## src/rtl/fp_sqrt_pkg.sv

```systemverilog
// Shared types and constants for the iterative single-precision square-root unit.
package fp_sqrt_pkg;

    typedef enum logic [2:0] {
        IDLE,
        UNPACK,
        NORM,
        ITER,
        ROUND,
        DONE
    } state_t;

    localparam logic [31:0] CANON_NAN = 32'h7FC00000;
    localparam logic [31:0] POS_INF   = 32'h7F800000;
    localparam int          BIAS      = 127;

    localparam logic [2:0] RM_RNE = 3'b000;
    localparam logic [2:0] RM_RTZ = 3'b001;
    localparam logic [2:0] RM_RDN = 3'b010;
    localparam logic [2:0] RM_RUP = 3'b011;
    localparam logic [2:0] RM_RMM = 3'b100;

    localparam int FF_NV = 4;
    localparam int FF_DZ = 3;
    localparam int FF_OF = 2;
    localparam int FF_UF = 1;
    localparam int FF_NX = 0;

endpackage

```

## src/rtl/fp_sqrt_round.sv

```systemverilog
// Rounds the 25-bit root (24 significand bits + guard) and packs it into a positive single.
module fp_sqrt_round
    import fp_sqrt_pkg::*;
(
    input  logic [7:0]  i_exp,
    input  logic [24:0] i_root,
    input  logic        i_sticky,
    input  logic [2:0]  i_rm,
    output logic [31:0] o_result,
    output logic        o_nx
);

    logic        w_g;
    logic        w_inc;
    logic [24:0] w_sig;
    logic [7:0]  w_exp;

    assign w_g = i_root[0];

    // The root is never negative, so RDN behaves as RTZ and an exact tie cannot occur.
    always_comb begin
        w_inc = w_g;
        case (i_rm)
            RM_RTZ, RM_RDN: w_inc = 1'b0;
            RM_RUP:         w_inc = w_g | i_sticky;
            default:        w_inc = w_g;
        endcase
    end

    assign w_sig    = {1'b0, i_root[24:1]} + {24'b0, w_inc};
    assign w_exp    = i_exp + {7'b0, w_sig[24]};
    assign o_result = {1'b0, w_exp, (w_sig[24] ? w_sig[23:1] : w_sig[22:0])};
    assign o_nx     = w_g | i_sticky;

endmodule

```

## src/rtl/fp_sqrt_iter.sv

```systemverilog
// Multi-cycle IEEE-754 single sqrt: restoring radix-2 recurrence, one root bit per cycle.
// Define FSQRT_SUBNORM_EN to normalize subnormal operands; otherwise they flush to signed zero.
module fp_sqrt_iter
    import fp_sqrt_pkg::*;
#(
    parameter int ITER_BITS = 25
) (
    input  logic        clk,
    input  logic        rst,
    input  logic        start,
    input  logic        kill,
    input  logic [31:0] a,
    input  logic [2:0]  rm,
    output logic        busy,
    output logic        valid,
    output logic [31:0] result,
    output logic [4:0]  fflags
);

    state_t      r_state;
    logic [31:0] r_a;
    logic [2:0]  r_rm;
    logic [49:0] r_rad;
    logic [26:0] r_rem;
    logic [24:0] r_root;
    logic [4:0]  r_cnt;
    logic [7:0]  r_rexp;
    logic [31:0] r_pres;
    logic [4:0]  r_pflags;
    logic        r_busy;
    logic        r_valid;
    logic [31:0] r_result;
    logic [4:0]  r_fflags;

    logic        w_exp_max;
    logic        w_exp_zero;
    logic        w_frac_zero;
    logic [23:0] w_p_sig;
    logic [8:0]  w_p_exp;
    logic [8:0]  w_esum;
    logic [49:0] w_rad0;
    logic [26:0] w_prem;
    logic [26:0] w_trial;
    logic        w_ge;
    logic [31:0] w_rnd_res;
    logic        w_rnd_nx;

`ifdef FSQRT_SUBNORM_EN
    logic [22:0] r_sig;
    logic [8:0]  r_exp;
    logic [23:0] w_sig_sh;
    assign w_sig_sh = {r_sig, 1'b0};
`endif

    assign w_exp_max   = &r_a[30:23];
    assign w_exp_zero  = ~|r_a[30:23];
    assign w_frac_zero = ~|r_a[22:0];

    // Operand entering the recurrence: straight from the input, or from the normalizer.
    always_comb begin
        w_p_sig = {1'b1, r_a[22:0]};
        w_p_exp = {1'b0, r_a[30:23]};
`ifdef FSQRT_SUBNORM_EN
        if (r_state == NORM) begin
            w_p_sig = w_sig_sh;
            w_p_exp = r_exp - 9'd1;
        end
`endif
    end

    // Biased E+127 is odd exactly when the unbiased exponent is odd; its half is the result exponent.
    assign w_esum  = w_p_exp + 9'(BIAS);
    assign w_rad0  = w_esum[0] ? {w_p_sig, 26'b0} : {1'b0, w_p_sig, 25'b0};

    assign w_prem  = {r_rem[24:0], r_rad[49:48]};
    assign w_trial = {1'b0, r_root[23:0], 2'b01};
    assign w_ge    = (w_prem >= w_trial);

    fp_sqrt_round u_round (
        .i_exp    (r_rexp),
        .i_root   (r_root),
        .i_sticky (|r_rem),
        .i_rm     (r_rm),
        .o_result (w_rnd_res),
        .o_nx     (w_rnd_nx)
    );

    always_ff @(posedge clk) begin
        if (rst) begin
            r_state  <= IDLE;
            r_a      <= '0;
            r_rm     <= '0;
            r_rad    <= '0;
            r_rem    <= '0;
            r_root   <= '0;
            r_cnt    <= '0;
            r_rexp   <= '0;
            r_pres   <= '0;
            r_pflags <= '0;
            r_busy   <= 1'b0;
            r_valid  <= 1'b0;
            r_result <= '0;
            r_fflags <= '0;
`ifdef FSQRT_SUBNORM_EN
            r_sig    <= '0;
            r_exp    <= '0;
`endif
        end else if (kill) begin
            r_state <= IDLE;
            r_busy  <= 1'b0;
            r_valid <= 1'b0;
        end else begin
            r_valid <= 1'b0;
            case (r_state)
                IDLE: begin
                    if (start) begin
                        r_a     <= a;
                        r_rm    <= rm;
                        r_busy  <= 1'b1;
                        r_state <= UNPACK;
                    end
                end
                UNPACK: begin
                    r_pflags <= '0;
                    r_rad    <= w_rad0;
                    r_rem    <= '0;
                    r_root   <= '0;
                    r_cnt    <= '0;
                    r_rexp   <= w_esum[8:1];
                    if (w_exp_max && !w_frac_zero) begin
                        r_pres          <= CANON_NAN;
                        r_pflags[FF_NV] <= ~r_a[22];
                        r_state         <= DONE;
                    end else if (w_exp_zero && w_frac_zero) begin
                        r_pres  <= {r_a[31], 31'b0};
                        r_state <= DONE;
`ifndef FSQRT_SUBNORM_EN
                    end else if (w_exp_zero) begin
                        r_pres  <= {r_a[31], 31'b0};
                        r_state <= DONE;
`endif
                    end else if (r_a[31]) begin
                        r_pres          <= CANON_NAN;
                        r_pflags[FF_NV] <= 1'b1;
                        r_state         <= DONE;
                    end else if (w_exp_max) begin
                        r_pres  <= POS_INF;
                        r_state <= DONE;
`ifdef FSQRT_SUBNORM_EN
                    end else if (w_exp_zero) begin
                        r_sig   <= r_a[22:0];
                        r_exp   <= 9'd1;
                        r_state <= NORM;
`endif
                    end else begin
                        r_state <= ITER;
                    end
                end
`ifdef FSQRT_SUBNORM_EN
                NORM: begin
                    r_sig <= w_sig_sh[22:0];
                    r_exp <= r_exp - 9'd1;
                    if (w_sig_sh[23]) begin
                        r_rad   <= w_rad0;
                        r_rexp  <= w_esum[8:1];
                        r_state <= ITER;
                    end
                end
`endif
                ITER: begin
                    r_rem   <= w_ge ? (w_prem - w_trial) : w_prem;
                    r_root  <= {r_root[23:0], w_ge};
                    r_rad   <= {r_rad[47:0], 2'b00};
                    r_cnt   <= r_cnt + 5'd1;
                    if (r_cnt == 5'(ITER_BITS - 1))
                        r_state <= ROUND;
                end
                ROUND: begin
                    r_pres   <= w_rnd_res;
                    r_pflags <= {4'b0, w_rnd_nx};
                    r_state  <= DONE;
                end
                DONE: begin
                    r_result <= r_pres;
                    r_fflags <= r_pflags;
                    r_valid  <= 1'b1;
                    r_busy   <= 1'b0;
                    r_state  <= IDLE;
                end
                default: r_state <= IDLE;
            endcase
        end
    end

    assign busy   = r_busy;
    assign valid  = r_valid;
    assign result = r_result;
    assign fflags = r_fflags;

endmodule

```

## config.mk

```make
export PLATFORM = ihp-sg13g2
export DESIGN_NAME = fp_sqrt_iter
export DESIGN_NICKNAME = d
export VERILOG_FILES = /design/src/rtl/fp_sqrt_pkg.sv /design/src/rtl/fp_sqrt_round.sv /design/src/rtl/fp_sqrt_iter.sv
export SDC_FILE = /design/constraint.sdc
export NUM_CORES = 1
export LEC_CHECK = 0
export BUFFER_PORTS_ARGS = -buffer_cell sg13g2_buf_4
export CORE_ASPECT_RATIO = 0.8
export CORE_MARGIN = 30
export CORE_UTILIZATION = 55
export DETAILED_ROUTE_END_ITERATION = 8
export GPL_ROUTABILITY_DRIVEN = 0
export HOLD_SLACK_MARGIN = 0.05
export PLACE_DENSITY_LB_ADDON = 0.2
export SLEW_MARGIN = 15
export SYNTH_ARGS = -nofsm -noshare
export SYNTH_HDL_FRONTEND = slang
export SYNTH_HIERARCHICAL = 1
export SYNTH_SLANG_ARGS = --single-unit
```

## constraint.sdc

```tcl
create_clock -name clk -period 2 [get_ports clk]
set_input_delay 0.4 -clock clk [delete_from_list [all_inputs] [get_ports clk]]
set_output_delay 0.4 -clock clk [all_outputs]
set_load 0.01 [all_outputs]
```

## ihp-sg13g2_excerpts/config.mk

```make
# From ihp-sg13g2/config.mk (excerpt)
# The design's config.mk overrides what is set with ?=.
export DONT_USE_CELLS += \
sg13g2_lgcp_1 \
sg13g2_sighold \
sg13g2_slgcp_1 \
sg13g2_dfrbp_2
export IO_PLACER_V ?= Metal2
export IO_PLACER_H ?= Metal3
export MIN_ROUTING_LAYER    ?= Metal2
export MAX_ROUTING_LAYER    ?= Metal5
```

## ihp-sg13g2_excerpts/tech.lef

```lef
# From ihp-sg13g2/lef/sg13g2_tech.lef (excerpt)
LAYER Metal2
  TYPE ROUTING ;
  DIRECTION VERTICAL ;
  PITCH 0.48 ;
  WIDTH 0.20 ;
END Metal2
LAYER Metal3
  TYPE ROUTING ;
  DIRECTION HORIZONTAL ;
  PITCH 0.42 ;
  WIDTH 0.20 ;
END Metal3
LAYER Metal4
  TYPE ROUTING ;
  DIRECTION VERTICAL ;
  PITCH 0.48 ;
  WIDTH 0.20 ;
END Metal4
LAYER Metal5
  TYPE ROUTING ;
  DIRECTION HORIZONTAL ;
  PITCH 0.42 ;
  WIDTH 0.20 ;
END Metal5
# From ihp-sg13g2/lef/sg13g2_stdcell.lef (excerpt)
SITE CoreSite
  CLASS CORE ;
  SIZE 0.48 BY 3.78 ;
END CoreSite
```

## ihp-sg13g2_excerpts/setRC.tcl

```tcl
# From ihp-sg13g2/setRC.tcl (excerpt)
# kohm/um and pF/um, for estimates until the routed wires are extracted.
set_layer_rc -layer Metal2 -resistance 2.53519E-03 -capacitance 1.69121E-04
set_layer_rc -layer Metal3 -resistance 1.54329E-03 -capacitance 1.82832E-04
set_layer_rc -layer Metal4 -resistance 6.31424E-04 -capacitance 1.66454E-04
set_layer_rc -layer Metal5 -resistance 6.84051E-04 -capacitance 8.57431E-05
set_wire_rc -signal -resistance 2.07259E-03 -capacitance 1.73072E-04
set_wire_rc -clock -resistance 2.48603E-03 -capacitance 1.44812E-04
```

## ihp-sg13g2_excerpts/cells.lib

```liberty
/* An excerpt, not the whole library; the values are those that the flow read. It holds, for a
   selection of cell families, the type with the most instances after synthesis (run 1). It also
   covers part of the worst setup path after synthesis (run 1). Delay tables are given for some arcs
   of that path. Where several tables fit an arc's edges, the slowest sets its delay; tables that
   set no delay on this path are left out. The other tables are samples, cut to their first index
   points. Everything else is left out. */
/* ihp-sg13g2/lib/sg13g2_stdcell_typ_1p20V_25C.lib */
library (sg13g2_stdcell_typ_1p20V_25C) {
  delay_model : table_lookup;
  capacitive_load_unit (1,pf);
  leakage_power_unit : "1pW";
  time_unit : "1ns";
  voltage_unit : "1V";
  input_threshold_pct_fall : 50;
  input_threshold_pct_rise : 50;
  nom_temperature : 25;
  nom_voltage : 1.2;
  output_threshold_pct_fall : 50;
  output_threshold_pct_rise : 50;
  slew_lower_threshold_pct_fall : 20;
  slew_lower_threshold_pct_rise : 20;
  slew_upper_threshold_pct_fall : 80;
  slew_upper_threshold_pct_rise : 80;
  operating_conditions (sg13g2_stdcell_typ_1p20V_25C) {
    process : 1;
    temperature : 25;
    voltage : 1.2;
  }
  power_lut_template (POWER_7x7ds1) {
    variable_1 : input_transition_time;
    variable_2 : total_output_net_capacitance;
  }
  lu_table_template (TIMING_DELAY_7x7ds1) {
    variable_1 : input_net_transition;
    variable_2 : total_output_net_capacitance;
  }
  power_lut_template (passive_POWER_7x1ds1) {
    variable_1 : input_transition_time;
  }
  cell (sg13g2_a21oi_1) {
    area : 9.072;
    cell_leakage_power : 114.477;
    pin (Y) {
      direction : "output";
      function : "!((A1*A2)+B1)";
      internal_power () {
        related_pin : "B1";
        rise_power (POWER_7x7ds1) {
          index_1 ("0.0186, 0.0966");
          index_2 ("0.001, 0.0234, 0.039");
          values ( \
            "0.00220478, 0.00264468, 0.0026041", \
            "0.00214634, 0.00240001, 0.00244723" \
          );
        }
      }
    }
    pin (A1) {
      direction : "input";
      capacitance : 0.00301392;
    }
    pin (A2) {
      direction : "input";
      capacitance : 0.00304949;
    }
    pin (B1) {
      direction : "input";
      capacitance : 0.00287829;
    }
  }
  cell (sg13g2_a221oi_1) {
    area : 14.5152;
    pin (Y) {
      direction : "output";
      function : "!((A1*A2)+(B1*B2)+C1)";
      timing () {
        related_pin : "A1";
        timing_sense : negative_unate;
        timing_type : combinational;
        when : "(A2 * !B1 * !B2 * !C1)";
        cell_fall (TIMING_DELAY_7x7ds1) {
          index_1 ("0.0186, 0.0966, 0.174, 0.3294, 0.6408, 1.263, 2.5074");
          index_2 ("0.001, 0.0234, 0.039, 0.0648, 0.108, 0.18, 0.3");
          values ( \
            "0.0513112, 0.151401, 0.216943, 0.323935, 0.502083, 0.797444, 1.28912", \
            "0.0874307, 0.193523, 0.25923, 0.36619, 0.54412, 0.839857, 1.33134", \
            "0.111719, 0.232021, 0.300224, 0.408135, 0.586031, 0.881494, 1.37388", \
            "0.147314, 0.294523, 0.372509, 0.488092, 0.669152, 0.964636, 1.45568", \
            "0.197578, 0.389442, 0.485829, 0.623048, 0.824796, 1.13196, 1.62447", \
            "0.264848, 0.524419, 0.650969, 0.827479, 1.07415, 1.42764, 1.95458", \
            "0.351872, 0.70733, 0.880998, 1.11602, 1.44133, 1.88687, 2.51316" \
          );
        }
      }
    }
    pin (A1) {
      direction : "input";
      capacitance : 0.00296655;
    }
    pin (A2) {
      direction : "input";
      capacitance : 0.00300247;
    }
    pin (B1) {
      direction : "input";
      capacitance : 0.00292453;
    }
    pin (B2) {
      direction : "input";
      capacitance : 0.00302059;
    }
    pin (C1) {
      direction : "input";
      capacitance : 0.0028559;
    }
  }
  cell (sg13g2_buf_16) {
    area : 45.36;
    pin (X) {
      direction : "output";
      function : "A";
      timing () {
        related_pin : "A";
        timing_sense : positive_unate;
        timing_type : combinational;
        cell_rise (TIMING_DELAY_7x7ds1) {
          index_1 ("0.0186, 0.0966, 0.174, 0.3294, 0.6408, 1.263, 2.5074");
          index_2 ("0.001, 0.3744, 0.624, 1.0368, 1.728, 2.88, 4.8");
          values ( \
            "0.0559696, 0.129942, 0.174003, 0.246122, 0.366899, 0.567565, 0.901839", \
            "0.09361, 0.168776, 0.212744, 0.284899, 0.405533, 0.606663, 0.940961", \
            "0.118026, 0.195208, 0.238981, 0.311206, 0.431669, 0.632459, 0.966917", \
            "0.153532, 0.234971, 0.278392, 0.350112, 0.470125, 0.670778, 1.00496", \
            "0.20233, 0.294003, 0.336776, 0.408536, 0.527923, 0.72739, 1.06152", \
            "0.267844, 0.375442, 0.419163, 0.490642, 0.60992, 0.808407, 1.14129", \
            "0.357741, 0.487835, 0.534002, 0.609052, 0.728364, 0.926306, 1.25873" \
          );
        }
      }
    }
    pin (A) {
      direction : "input";
      capacitance : 0.0170499;
    }
  }
  cell (sg13g2_dfrbpq_1) {
    area : 48.9888;
    cell_leakage_power : 510.516;
    pin (Q) {
      direction : "output";
      function : "IQ";
    }
    pin (CLK) {
      direction : "input";
      capacitance : 0.00276968;
      internal_power () {
        rise_power (passive_POWER_7x1ds1) {
          index_1 ("0.0186, 0.0966");
          values ( \
            "0.0110468, 0.0106605" \
          );
        }
      }
    }
    pin (D) {
      direction : "input";
      capacitance : 0.00141962;
    }
    pin (RESET_B) {
      direction : "input";
      capacitance : 0.00508666;
    }
    ff (IQ,IQN) {
      clear : "RESET_B'";
      clocked_on : "CLK";
      next_state : "D";
    }
  }
  cell (sg13g2_nand2_1) {
    area : 7.2576;
    cell_leakage_power : 81.2456;
    pin (Y) {
      direction : "output";
      function : "!(A*B)";
    }
    pin (A) {
      direction : "input";
      capacitance : 0.00288593;
    }
    pin (B) {
      direction : "input";
      capacitance : 0.00297812;
    }
  }
  cell (sg13g2_nor2_1) {
    area : 7.2576;
    cell_leakage_power : 82.9235;
    pin (Y) {
      direction : "output";
      function : "!(A+B)";
    }
    pin (A) {
      direction : "input";
      capacitance : 0.00304068;
    }
    pin (B) {
      direction : "input";
      capacitance : 0.00291906;
    }
  }
}
```

* The excerpt's cells in the synthesized netlist (run 1)
Cells by type:
- nand2_1 | number 222, total area 1611.2 sq um
- dfrbpq_1 | number 198, total area 9699.8 sq um
- a21oi_1 | number 179, total area 1623.9 sq um
- nor2_1 | number 99, total area 718.5 sq um
- a221oi_1 | number 12, total area 174.2 sq um
- buf_16 | number 2, total area 90.7 sq um
- types not in the excerpt (37) | number 615, total area 6469.9 sq um
- all cells | number 1327, total area 20388.1 sq um

* Worst setup path after synthesis (run 1), arc by arc
Ideal clock, no wire load.
Start of the path: kind flip-flop to flip-flop, clock arrival at the launching flip-flop 0.0000 ns
Arc by arc:
- dfrbpq_1 | timing arc CLK->Q, transitions rise->rise, input slew 0.0000 ns, load capacitance 0.0196 pF, arc delay 0.2014 ns, arrival at the output 0.2014 ns
- buf_2 | timing arc A->X, transitions rise->rise, input slew 0.0885 ns, load capacitance 0.0263 pF, arc delay 0.1290 ns, arrival at the output 0.3303 ns
- nand2b_2 | timing arc B->Y, transitions rise->fall, input slew 0.0659 ns, load capacitance 0.0144 pF, arc delay 0.0736 ns, arrival at the output 0.4039 ns
- a21o_1 | timing arc A1->X, transitions fall->fall, input slew 0.0623 ns, load capacitance 0.0060 pF, arc delay 0.1232 ns, arrival at the output 0.5271 ns
- o21ai_1 | timing arc A1->Y, transitions fall->rise, input slew 0.0366 ns, load capacitance 0.0029 pF, arc delay 0.0871 ns, arrival at the output 0.6142 ns
- a221oi_1 | timing arc A1->Y, transitions rise->fall, input slew 0.0692 ns, load capacitance 0.0022 pF, arc delay 0.0802 ns, arrival at the output 0.6944 ns
- nand2b_2 | timing arc A_N->Y, transitions fall->fall, input slew 0.0685 ns, load capacitance 0.0119 pF, arc delay 0.1335 ns, arrival at the output 0.8279 ns
- o21ai_1 | timing arc A1->Y, transitions fall->rise, input slew 0.0575 ns, load capacitance 0.0085 pF, arc delay 0.1340 ns, arrival at the output 0.9620 ns
- a21oi_2 | timing arc B1->Y, transitions rise->fall, input slew 0.1222 ns, load capacitance 0.0086 pF, arc delay 0.0576 ns, arrival at the output 1.0196 ns
- a221oi_1 | timing arc C1->Y, transitions fall->rise, input slew 0.0521 ns, load capacitance 0.0065 pF, arc delay 0.1143 ns, arrival at the output 1.1339 ns
- o21ai_1 | timing arc A1->Y, transitions rise->fall, input slew 0.1502 ns, load capacitance 0.0089 pF, arc delay 0.1242 ns, arrival at the output 1.2581 ns
- a21oi_2 | timing arc A2->Y, transitions fall->rise, input slew 0.0840 ns, load capacitance 0.0174 pF, arc delay 0.1241 ns, arrival at the output 1.3822 ns
- buf_8 | timing arc A->X, transitions rise->rise, input slew 0.1011 ns, load capacitance 0.0480 pF, arc delay 0.1138 ns, arrival at the output 1.4960 ns
- buf_16 | timing arc A->X, transitions rise->rise, input slew 0.0404 ns, load capacitance 0.0576 pF, arc delay 0.0777 ns, arrival at the output 1.5737 ns
- nor2_2 | timing arc A->Y, transitions rise->fall, input slew 0.0291 ns, load capacitance 0.0051 pF, arc delay 0.0324 ns, arrival at the output 1.6061 ns
- xnor2_1 | timing arc B->Y, transitions fall->fall, input slew 0.0287 ns, load capacitance 0.0032 pF, arc delay 0.0849 ns, arrival at the output 1.6910 ns
- o21ai_1 | timing arc A2->Y, transitions fall->rise, input slew 0.0444 ns, load capacitance 0.0014 pF, arc delay 0.0711 ns, arrival at the output 1.7621 ns
End of the path: arrival 1.7621 ns, data required time 1.8715 ns, setup slack 0.1094 ns

==> out/metrics.csv, run 1 <==
metric,value,unit
cp_slowest_stage_delay,250,ps
setup_viol,27,
period_share,1.11,
violations,"max-fanout violations, negative setup slack",
dp_cells,1642,
port_buffers,74,
vias_per_cell,5.77,
cts_htree_levels,5,
rsz0062_at_grt,true,
path_max_fanout,4,
remaining_drc_errors,0,
drv_fanout,1,
synth_cell_types,43,
ios,78,
ir_drop,5500,uV
routedWlPerCell,23.3,microns
syn_to_final_growth,23.0,%
instances_no_fill,1764,
internal_power,8030,uW
n_tap_cell,0,
core_area,0.0365,sq mm
start_util,0.559,
clock-sinks,198,
synth_cells,1327,
clock_latency,380,ps
setup.worst_path.class,reg2reg,
die_x,275,microns
cts-root-buf,buf_8,
period_minus_slack,2230,ps
clk_path_buf_depth,3,
worst-path-buf-inv,8,
arrival,2450,ps
grt_overflow,0,
drtAntennaViolNets,0,
p_sw,1550,uW
postLayoutCellArea,0.0251,sq mm
p_comb_frac,0.052,
die-area,0.0639,sq mm
grt_start_max_net_pins,17,
grt_first_pass_wirelength,63.9,mm
clkSlewWorstSetupHoldPaths,30,ps
relSlewSlack,0.851,
skew,18.7,ps
p_per_area,382,mW/mm^2
yosysSeqAreaShare,0.476,
grt_pass1_vias,10112,
synth_top_flop_cell,dfrbpq_1,
drtPass1Iterations,6,
power,9590,uW
power_frac_clock,0.375,
seq_power_share,0.573,
grt_usage,0.0819,
hold_violations,0,
rows,45,
die_y,232,microns
synth.top_cells.by_count,"222 x nand2_1, 198 x dfrbpq_1, 179 x a21oi_1, 99 x nor2_1, 95 x o21ai_1",
dp_hpwl,30.9,mm
yosysTopAreaCellShare,0.476,
cts_tree,built,
numCtsBuffers,49,
routed_wl,41.2,mm
status,"complete, but fails checks",
cpMaxStageDelayCell,dfrbpq_1,
vias,10181,
worstMarginPinSlew,374,ps
synth_warnings,4,
dp_slack,-92.1,ps
grt_antenna_before_repair,0,
switching_share,0.162,
critical_path.top_delay_family,compound AO/OA/AOI/OAI gates,
multi_input_area,0.00925,sq mm
place_area,0.0228,sq mm
hold_path.class,in2reg,
crit_chain,"inv_1, a221oi_1, or2_1, nand4_1, nand2_1, o21ai_1, a21oi_2, a221oi_1, o21ai_1, buf_1, buf_1, buf_1, buf_1, buf_1, buf_1, buf_1, nand4_1, o21ai_1",
leakage,0.861,uW
syn-mean-instance-area,15.4,sq um
ys_top_cells_by_area,"dfrbpq_1 48%, a21oi_1 8.0%, nand2_1 7.9%",
fillerInstances,1779,
crit_path_start_kind,flip-flop,
clock.fmax,0.449,GHz
num_antenna_cells,0,
cap_violations,0,
drtIter0Drc,525,
end_kind,flip-flop,
synth.most_common_cell,nand2_1,
layout.nets,1799,
setup_slack,-227,ps
drive_above_1_share,0.115,
cp.required,2230,ps
ff_latch_area,0.00971,sq mm
yosys.area.top_type,dfrbpq_1,
finalMaxSlewViolations,0,
synth_area,0.0204,sq mm
synth-seq-cells,198,
path_common_cell,buf_1,
-- sequential cells by signal, summed over array words and instances, names as in the netlist --
signal	count
r_pres	32
r_root	25
r_a	32
fflags	2
r_rem	27
valid	1
r_rm	3
r_cnt	5
result	32
r_pflags	2
r_rad	25
r_state	3
r_rexp	8
busy	1
-- through the flow --
step | hold slack, ps | TNS [ps] | util
CTS | 147 | -82.5 | 0.679
global placement | 282 | -37.5 | 0.626
floorplan | 273 | 0 | -
detailed placement | 288 | -824 | 0.626
global route | 128 | -8290 | 0.687
finish | 193 | -4390 | 0.687
-- final timing paths --
path / startpoint / end / slack, ps / cells past startpoint
setup / recovery: r_rem[10]$_SDFFE_PP0P_ / r_rem[26]$_SDFFE_PP0P_ / -230 / 18
hold / removal: kill / busy$_SDFFE_PP0P_ / 190 / 2
setup reg to reg: r_rem[10]$_SDFFE_PP0P_ / r_rem[26]$_SDFFE_PP0P_ / -230 / 18
hold reg to reg: r_pres[5]$_SDFFE_PP0P_ / r_pres[5]$_SDFFE_PP0P_ / 300 / 2
-- logic make-up after synthesis --
group,synth area share
mux,0.00267
flops,0.476
xor+xnor,0.0541
buf+inv,0.0748
simple gates,0.221
compound gates,0.171
other cells,0.00107
-- final cells by class --
cell class | instances | area share
flip-flops and latches | 198 | 0.387
multi-input cells | 970 | 0.369
clock buffers | 49 | 0.0600
clock inverters | 6 | 0.00130
inverters | 31 | 0.00695
repair buffers | 308 | 0.117
tie cells | 202 | 0.0585
-- layout by cell type, fill, tap and decap left out, drive strengths merged --
cell type  Yosys  routed
tielo          2       4
tiehi          1     198
nand2b        26      26
nand3         44      44
a21oi        185     185
buf          123     357
inv           31      37
a221oi        12      12
nor2b         30      30
or3            4       4
xor2          15      15
nand3b         5       5
dfrbpq       198     198
o21ai         95      95
nor4          16      16
and4           8       8
or4            1       1
a22oi         55      55
and2          11      11
mux2           3       3
or2            7       7
nor3          23      23
nand2        222     222
nor2         111     111
and3           6       6
xnor2         61      61
nand4         19      19
a21o          11      11
-- what timing repair did --
item,CTS,global route
gates cloned,0,0
hold buffers,0,0
pin swaps,28,40
gates resized for setup,16,25
setup endpoints to repair,26,48
setup buffers,51,17
-- layer usage --
| metal | share of wire | track usage | routed length (microns) |
|---|---|---|---|
| Metal2 | 0.52 | 0.199 | 21500 |
| Metal3 | 0.45 | 0.134 | 18300 |
| Metal5 | 0.0014 | 0.000267 | 56 |
| Metal4 | 0.032 | 0 | 1310 |
-- power groups by stage --
stage	clock (uW)	combinational, uW	sequential [uW]
3_3_place_gp	0	443	5540
3_5_place_dp	0	450	5540
4_1_cts	3630	472	5490
5_1_grt	3810	552	5490
6_report	3600	499	5490
2_1_floorplan	0	326	5520
No activity file was read; power rests on OpenSTA's default activity.
==> inputs of run 2 (changes only) <==
--- a/config.mk
+++ b/config.mk
@@ -7,8 +7,8 @@
 export LEC_CHECK = 0
 export BUFFER_PORTS_ARGS = -buffer_cell sg13g2_buf_4
 export CORE_ASPECT_RATIO = 0.8
-export CORE_MARGIN = 30
-export CORE_UTILIZATION = 55
+export CORE_MARGIN = 20
+export CORE_UTILIZATION = 60
 export DETAILED_ROUTE_END_ITERATION = 8
 export GPL_ROUTABILITY_DRIVEN = 0
 export HOLD_SLACK_MARGIN = 0.05
==> constraint.sdc (replaced) <==
create_clock -name clk -period 2.74 [get_ports clk]
set_input_delay 0.548 -clock clk [delete_from_list [all_inputs] [get_ports clk]]
set_output_delay 0.548 -clock clk [all_outputs]
set_load 0.01 [all_outputs]
==> run 2 against run 1 <==
Against the previous run: the run ends with max-fanout violations unresolved; sequential cell count is the same; critical path depth shrank 4; highest routed layer unchanged; cell count shrank 6.2%; cell area shrank 4.3%; die area shrank 21%; largest cell class unchanged; via count shrank 5.6%; critical path type unchanged; clock power shrank 27%.
==> out/metrics.csv, run 2 (synthesized netlist as in run 1, its figures left out) <==
metric,value,unit,change
cts_hold_buf,0,,unchanged
ios,78,,unchanged
layout.nets,1689,,was 1799
whs_path_depth,2,,unchanged
worstMarginPinSlew,403,ps,was 374 ps
cts-root-buf,buf_8,,unchanged
grt_usage,0.0978,,was 0.0819
power_frac_clock,0.378,,was 0.375
drtAntennaViolNets,0,,unchanged
drv_fanout,1,,unchanged
p_per_area,290,mW/mm^2,was 382 mW/mm^2
port_buffers,74,,unchanged
vias,9609,,was 10181
syn_to_final_growth,17.7,%,was 23.0%
crit_path_start_kind,flip-flop,,unchanged
arrival,2630,ps,was 2450 ps
period_minus_slack,2390,ps,was 2230 ps
start_util,0.624,,was 0.559
n_tap_cell,0,,unchanged
seq_power_share,0.576,,was 0.573
clock.fmax,0.419,GHz,was 0.449 GHz
clock_latency,380,ps,about the same
instances_no_fill,1654,,was 1764
setup.worst_path.class,reg2reg,,unchanged
final_common_cell,nand2_1,,unchanged
cap_violations,0,,unchanged
violations,max-fanout violations,,"was max-fanout violations, negative setup slack"
remaining_drc_errors,0,,unchanged
setup_viol,0,,was 27
die-area,0.0504,sq mm,was 0.0639 sq mm
routed_wl,37.6,mm,was 41.2 mm
cp.required,2980,ps,was 2230 ps
grt_pass1_vias,9810,,was 10112
p_comb_frac,0.046,,was 0.052
hold_path.class,reg2reg,,was in2reg
layout_common_cells,"222 x nand2_1, 198 x dfrbpq_1, 198 x tiehi, 179 x a21oi_1, 124 x buf_1",,"was 222 x nand2_1, 215 x buf_1, 198 x tiehi, 190 x dfrbpq_1, 175 x a21oi_1"
drtPass1Iterations,4,,was 6
grt_overflow,0,,unchanged
rsz0062_at_grt,false,,was true
setup_slack,353,ps,was -227 ps
switching_share,0.161,,was 0.162
finalMaxSlewViolations,0,,unchanged
grt_antenna_before_repair,0,,unchanged
status,"complete, but fails checks",,unchanged
dp_cells,1599,,was 1642
relSlewSlack,0.839,,was 0.851
hold_violations,0,,unchanged
metal3_length,16.8,mm,was 18.3 mm
cts_tree,built,,unchanged
numCtsBuffers,49,,unchanged
finish.utilization,0.734,,was 0.687
grt_start_max_net_pins,17,,unchanged
routedWlPerCell,22.7,microns,was 23.3 microns
ir_drop,8480,uV,was 5500 uV
grt_first_pass_wirelength,60.4,mm,was 63.9 mm
num_antenna_cells,0,,unchanged
p_sw,1120,uW,was 1550 uW
reg2reg_slack,350,ps,was -230 ps
core_area,0.0327,sq mm,was 0.0365 sq mm
die_x,246,microns,was 275 microns
drive_above_1_share,0.0937,,was 0.115
period_share,0.871,,was 1.11
vias_per_cell,5.81,,was 5.77
totalNegativeSetupSlack,0,ps,was -4390 ps
cts_htree_levels,5,,unchanged
postCtsResizedCells,0,,was 16
post-cts-setup-buffers,0,,was 51
clock-sinks,198,,unchanged
wl_metal2,19.8,mm,was 21.5 mm
clk_path_buf_depth,3,,unchanged
die_y,205,microns,was 232 microns
path_max_fanout,8,,was 4
dp_hpwl,28.8,mm,was 30.9 mm
skew,15.0,ps,was 18.7 ps
clkSlewWorstSetupHoldPaths,30,ps,about the same
dp_slack,462,ps,was -92.1 ps
internal_power,5840,uW,was 8030 uW
ff2ff_path_depth,14,,was 18
rows,42,,was 45
dr_wl_metal4,983,microns,was 1.31 mm
end_kind,flip-flop,,unchanged
drtIter0Drc,466,,was 525
power,6960,uW,was 9590 uW
leakage,0.676,uW,was 0.861 uW
## run 2: cell types whose count changed in the layout (fill, tap and decap cells not counted), sizes merged
| cell | previous run | this run |
|---|---|---|
| buf | 357 | 247 |
## run 2: area by class of cell
type | count | area [sq um]
Timing Repair Buffer | 198 | 1970
Sequential cell | 198 | 9700
Fill cell | 1503 | 8700
Clock inverter | 6 | 32.7
Clock buffer | 49 | 1500
Inverter | 31 | 172
Tie cell | 202 | 1470
Multi-Input combinational cell | 970 | 9140
## run 2: worst paths after layout
kind | from | to
worst max-delay path | r_rad[48]$_SDFFE_PP0P_ | r_rem[12]$_SDFFE_PP0P_
worst min-delay path | r_rad[25]$_SDFFE_PP0P_ | r_rad[25]$_SDFFE_PP0P_
worst max register to register | r_rad[48]$_SDFFE_PP0P_ | r_rem[12]$_SDFFE_PP0P_
worst min register to register | r_rad[25]$_SDFFE_PP0P_ | r_rad[25]$_SDFFE_PP0P_
## run 2: power groups by stage
stage               logic, uW  clock network, uW  registers [uW]
floorplan                 238                  0            4030
global placement          306                  0            4040
detailed placement        313                  0            4040
CTS                       316               2650            4010
global route              361               2760            4010
finish                    323               2630            4010
## run 2: through the flow
stage / hold WS [ps] / area (sq um)
after floorplan: 273 / 21800
after global placement: 281 / 22500
after detailed placement: 283 / 22500
after CTS: 291 / 24000
after global routing: 301 / 24000
final: 291 / 24000
## run 2: per-layer routing
| metal | GRT usage | up-vias | part of all wire |
|---|---|---|---|
| Metal5 | 0 | - | 0.00051 |
| Metal1 | - | 5125 | - |
| Metal2 | 0.238 | 4303 | 0.53 |
| Metal4 | 0.000174 | 3 | 0.026 |
| Metal3 | 0.162 | 178 | 0.45 |
## run 2: worst max-delay path: stages (launching register included)
cell and delay, ps:
dfrbpq_1 230, o21ai_1 130, o21ai_1 150, a221oi_1 150
o21ai_1 130, a22oi_1 150, or2_1 200, a21oi_2 110
a221oi_1 140, o21ai_1 140, a21oi_2 170, buf_1 260
nor2_2 90, xnor2_1 110, o21ai_1 90
==> inputs of run 3 (changes only) <==
--- a/config.mk
+++ b/config.mk
@@ -8,7 +8,7 @@
 export BUFFER_PORTS_ARGS = -buffer_cell sg13g2_buf_4
 export CORE_ASPECT_RATIO = 0.8
 export CORE_MARGIN = 20
-export CORE_UTILIZATION = 60
+export CORE_UTILIZATION = 55
 export DETAILED_ROUTE_END_ITERATION = 8
 export GPL_ROUTABILITY_DRIVEN = 0
 export HOLD_SLACK_MARGIN = 0.05
==> constraint.sdc (replaced) <==
create_clock -name clk -period 2 [get_ports clk]
set_input_delay 0.4 -clock clk [delete_from_list [all_inputs] [get_ports clk]]
set_output_delay 0.4 -clock clk [all_outputs]
set_load 0.01 [all_outputs]
==> run 3 against run 2 <==
Against the previous run: the flow finishes with violations (max-fanout violations, negative setup slack); maximum frequency rose by 11%; hold slack got worse by 110 ps; core utilization fell by 3.8 points; setup slack got worse by 500 ps; power rose by 38%; non-clock buffer count rose by 86; die area rose by 7.4%; cell area rose by 3.8%; combinational power rose by 54%; critical endpoint is now r_rem[14]$_SDFFE_PP0P_; largest power group unchanged.
==> out/metrics.csv, run 3 (synthesized netlist as in run 1, its figures left out) <==
metric,value,unit,change
status,"complete, but fails checks",,unchanged
violations,"max-fanout violations, negative setup slack",,was max-fanout violations
end_kind,flip-flop,,unchanged
vias,10083,,was 9609
setup.worst_path.class,reg2reg,,unchanged
period_share,1.07,,was 0.871
setup_slack,-147,ps,was 353 ps
wl_metal2,20.8,mm,was 19.8 mm
finalMaxSlewViolations,0,,unchanged
r2r-end,r_rem[14]$_SDFFE_PP0P_,,was r_rem[12]$_SDFFE_PP0P_
cap_violations,0,,unchanged
layout_common_cells,"221 x nand2_1, 198 x tiehi, 188 x buf_1, 183 x dfrbpq_1, 177 x a21oi_1",,"was 222 x nand2_1, 198 x dfrbpq_1, 198 x tiehi, 179 x a21oi_1, 124 x buf_1"
drtPass1Iterations,5,,was 4
dp_hpwl,29.9,mm,was 28.8 mm
crit_path_start_kind,flip-flop,,unchanged
clock_latency,380,ps,about the same
n_tap_cell,0,,unchanged
endpoint,r_rem[14]$_SDFFE_PP0P_,,was r_rem[12]$_SDFFE_PP0P_
drive_above_1_share,0.121,,was 0.0937
hold_violations,0,,unchanged
layout.nets,1775,,was 1689
rows,44,,was 42
setup_viol,26,,was 0
grt_first_pass_wirelength,63.6,mm,was 60.4 mm
clk_path_buf_depth,3,,unchanged
reg2reg_from,r_rem[18]$_SDFFE_PP0P_,,was r_rad[48]$_SDFFE_PP0P_
arrival,2390,ps,was 2630 ps
worstMarginPinSlew,412,ps,was 403 ps
grt_antenna_before_repair,0,,unchanged
metal3_length,17.7,mm,was 16.8 mm
die-area,0.0542,sq mm,was 0.0504 sq mm
port_buffers,74,,unchanged
finish.utilization,0.696,,was 0.734
path_max_fanout,8,,unchanged
ios,78,,unchanged
routed_wl,39.6,mm,was 37.6 mm
skew,23.7,ps,was 15.0 ps
relSlewSlack,0.835,,was 0.839
cts-root-buf,buf_8,,unchanged
grt_start_max_net_pins,17,,unchanged
die_x,255,microns,was 246 microns
final_common_cell,nand2_1,,unchanged
routedWlPerCell,22.8,microns,was 22.7 microns
grt_usage,0.0955,,was 0.0978
numCtsBuffers,49,,unchanged
dr_wl_metal4,1.13,mm,was 983 microns
whs_path_depth,3,,was 2
p_per_area,385,mW/mm^2,was 290 mW/mm^2
num_antenna_cells,0,,unchanged
die_y,212,microns,was 205 microns
clock.fmax,0.466,GHz,was 0.419 GHz
leakage,0.820,uW,was 0.676 uW
clock-sinks,198,,unchanged
cts_tree,built,,unchanged
clkSlewWorstSetupHoldPaths,30,ps,about the same
drv_fanout,1,,unchanged
rsz0062_at_grt,true,,was false
period_minus_slack,2150,ps,was 2390 ps
start_util,0.570,,was 0.624
power,9590,uW,was 6960 uW
core_area,0.0358,sq mm,was 0.0327 sq mm
drtIter0Drc,560,,was 466
reg2reg_slack,-150,ps,was 350 ps
syn_to_final_growth,22.2,%,was 17.7%
cts_htree_levels,5,,unchanged
vias_per_cell,5.79,,was 5.81
critPathLaunch,r_rem[18]$_SDFFE_PP0P_,,was r_rad[48]$_SDFFE_PP0P_
grt_overflow,0,,unchanged
grt_pass1_vias,10233,,was 9810
hold_path.class,in2reg,,was reg2reg
ff2ff_path_depth,16,,was 14
cp.required,2240,ps,was 2980 ps
ir_drop,8310,uV,was 8480 uV
drtAntennaViolNets,0,,unchanged
remaining_drc_errors,0,,unchanged
[run 3: changes by cell type in the layout (fill, tap and decap cells not counted), sizes merged]
cell / delta
buf: +86
[run 3: what timing repair did]
action	in CTS	in global routing
setup endpoints to repair	26	58
hold buffers	0	0
resized for setup	17	29
setup buffers	35	15
pin swaps	24	29
[run 3: worst min-delay path by stage]
| stage | start | to | slack (ps) |
|---|---|---|---|
| 6_report | rm[1] | r_rm[1]$_SDFFE_PP0P_ | 190 |
| 5_1_grt | a[26] | r_a[26]$_SDFFE_PP0P_ | 140 |
| 4_1_cts | rm[1] | r_rm[1]$_SDFFE_PP0P_ | 150 |
| 3_5_place_dp | r_pres[16]$_SDFFE_PP0P_ | result[16]$_SDFFE_PP0P_ | 290 |
| 3_3_place_gp | r_pres[0]$_SDFFE_PP0P_ | result[0]$_SDFFE_PP0P_ | 280 |
| 2_1_floorplan | r_pres[13]$_SDFFE_PP0P_ | r_pres[13]$_SDFFE_PP0P_ | 270 |
[run 3: metal layers]
metal   GRT usage  share of wire  up-vias
Metal4          0          0.028        2
Metal3      0.159           0.45      263
Metal2      0.231           0.52     4513
Metal1          -              -     5305
Metal5          0              0        -
[run 3: cell type report]
type / count / area [sq um]
inverter: 31 / 174
fill: 1722 / 10900
clock inverter: 6 / 32.7
timing repair buffer: 284 / 2770
tie: 202 / 1470
multi-input combinational: 970 / 9230
sequential: 198 / 9730
clock buffer: 49 / 1500
[run 3: report_power, final]
group	internal (uW)	total [uW]	switching, uW
sequential	5450	5490	40.2
combinational	199	497	298
clock	2380	3600	1220
total	8040	9590	1550
[run 3: worst max-delay path, cell delays in order, from the launching register on]
cell and delay [ps]:
dfrbpq_2 210, nand2b_2 120, a221oi_1 210, nor3_1 80
o21ai_1 150, buf_1 120, nand2_2 70, nor2_2 90
a21oi_2 80, a221oi_1 130, o21ai_1 130, a21oi_2 180
buf_8 140, buf_16 80, nor2_2 30, xnor2_1 110
o21ai_1 90
[run 3: through the flow]
step | worst slack [ps] | setup TNS, ps | area, sq um | hold slack, ps | instances
after detailed placement | -108 | -1370 | 22900 | 285 | 1644
after global placement | -2.90 | -7.19 | 22900 | 281 | 1644
after CTS | -14.4 | -35.0 | 24700 | 151 | 1732
final | -147 | -2170 | 24900 | 186 | 1740
after global routing | -285 | -9010 | 24900 | 142 | 1740
after floorplan | 109 | 0 | 21800 | 273 | 1526
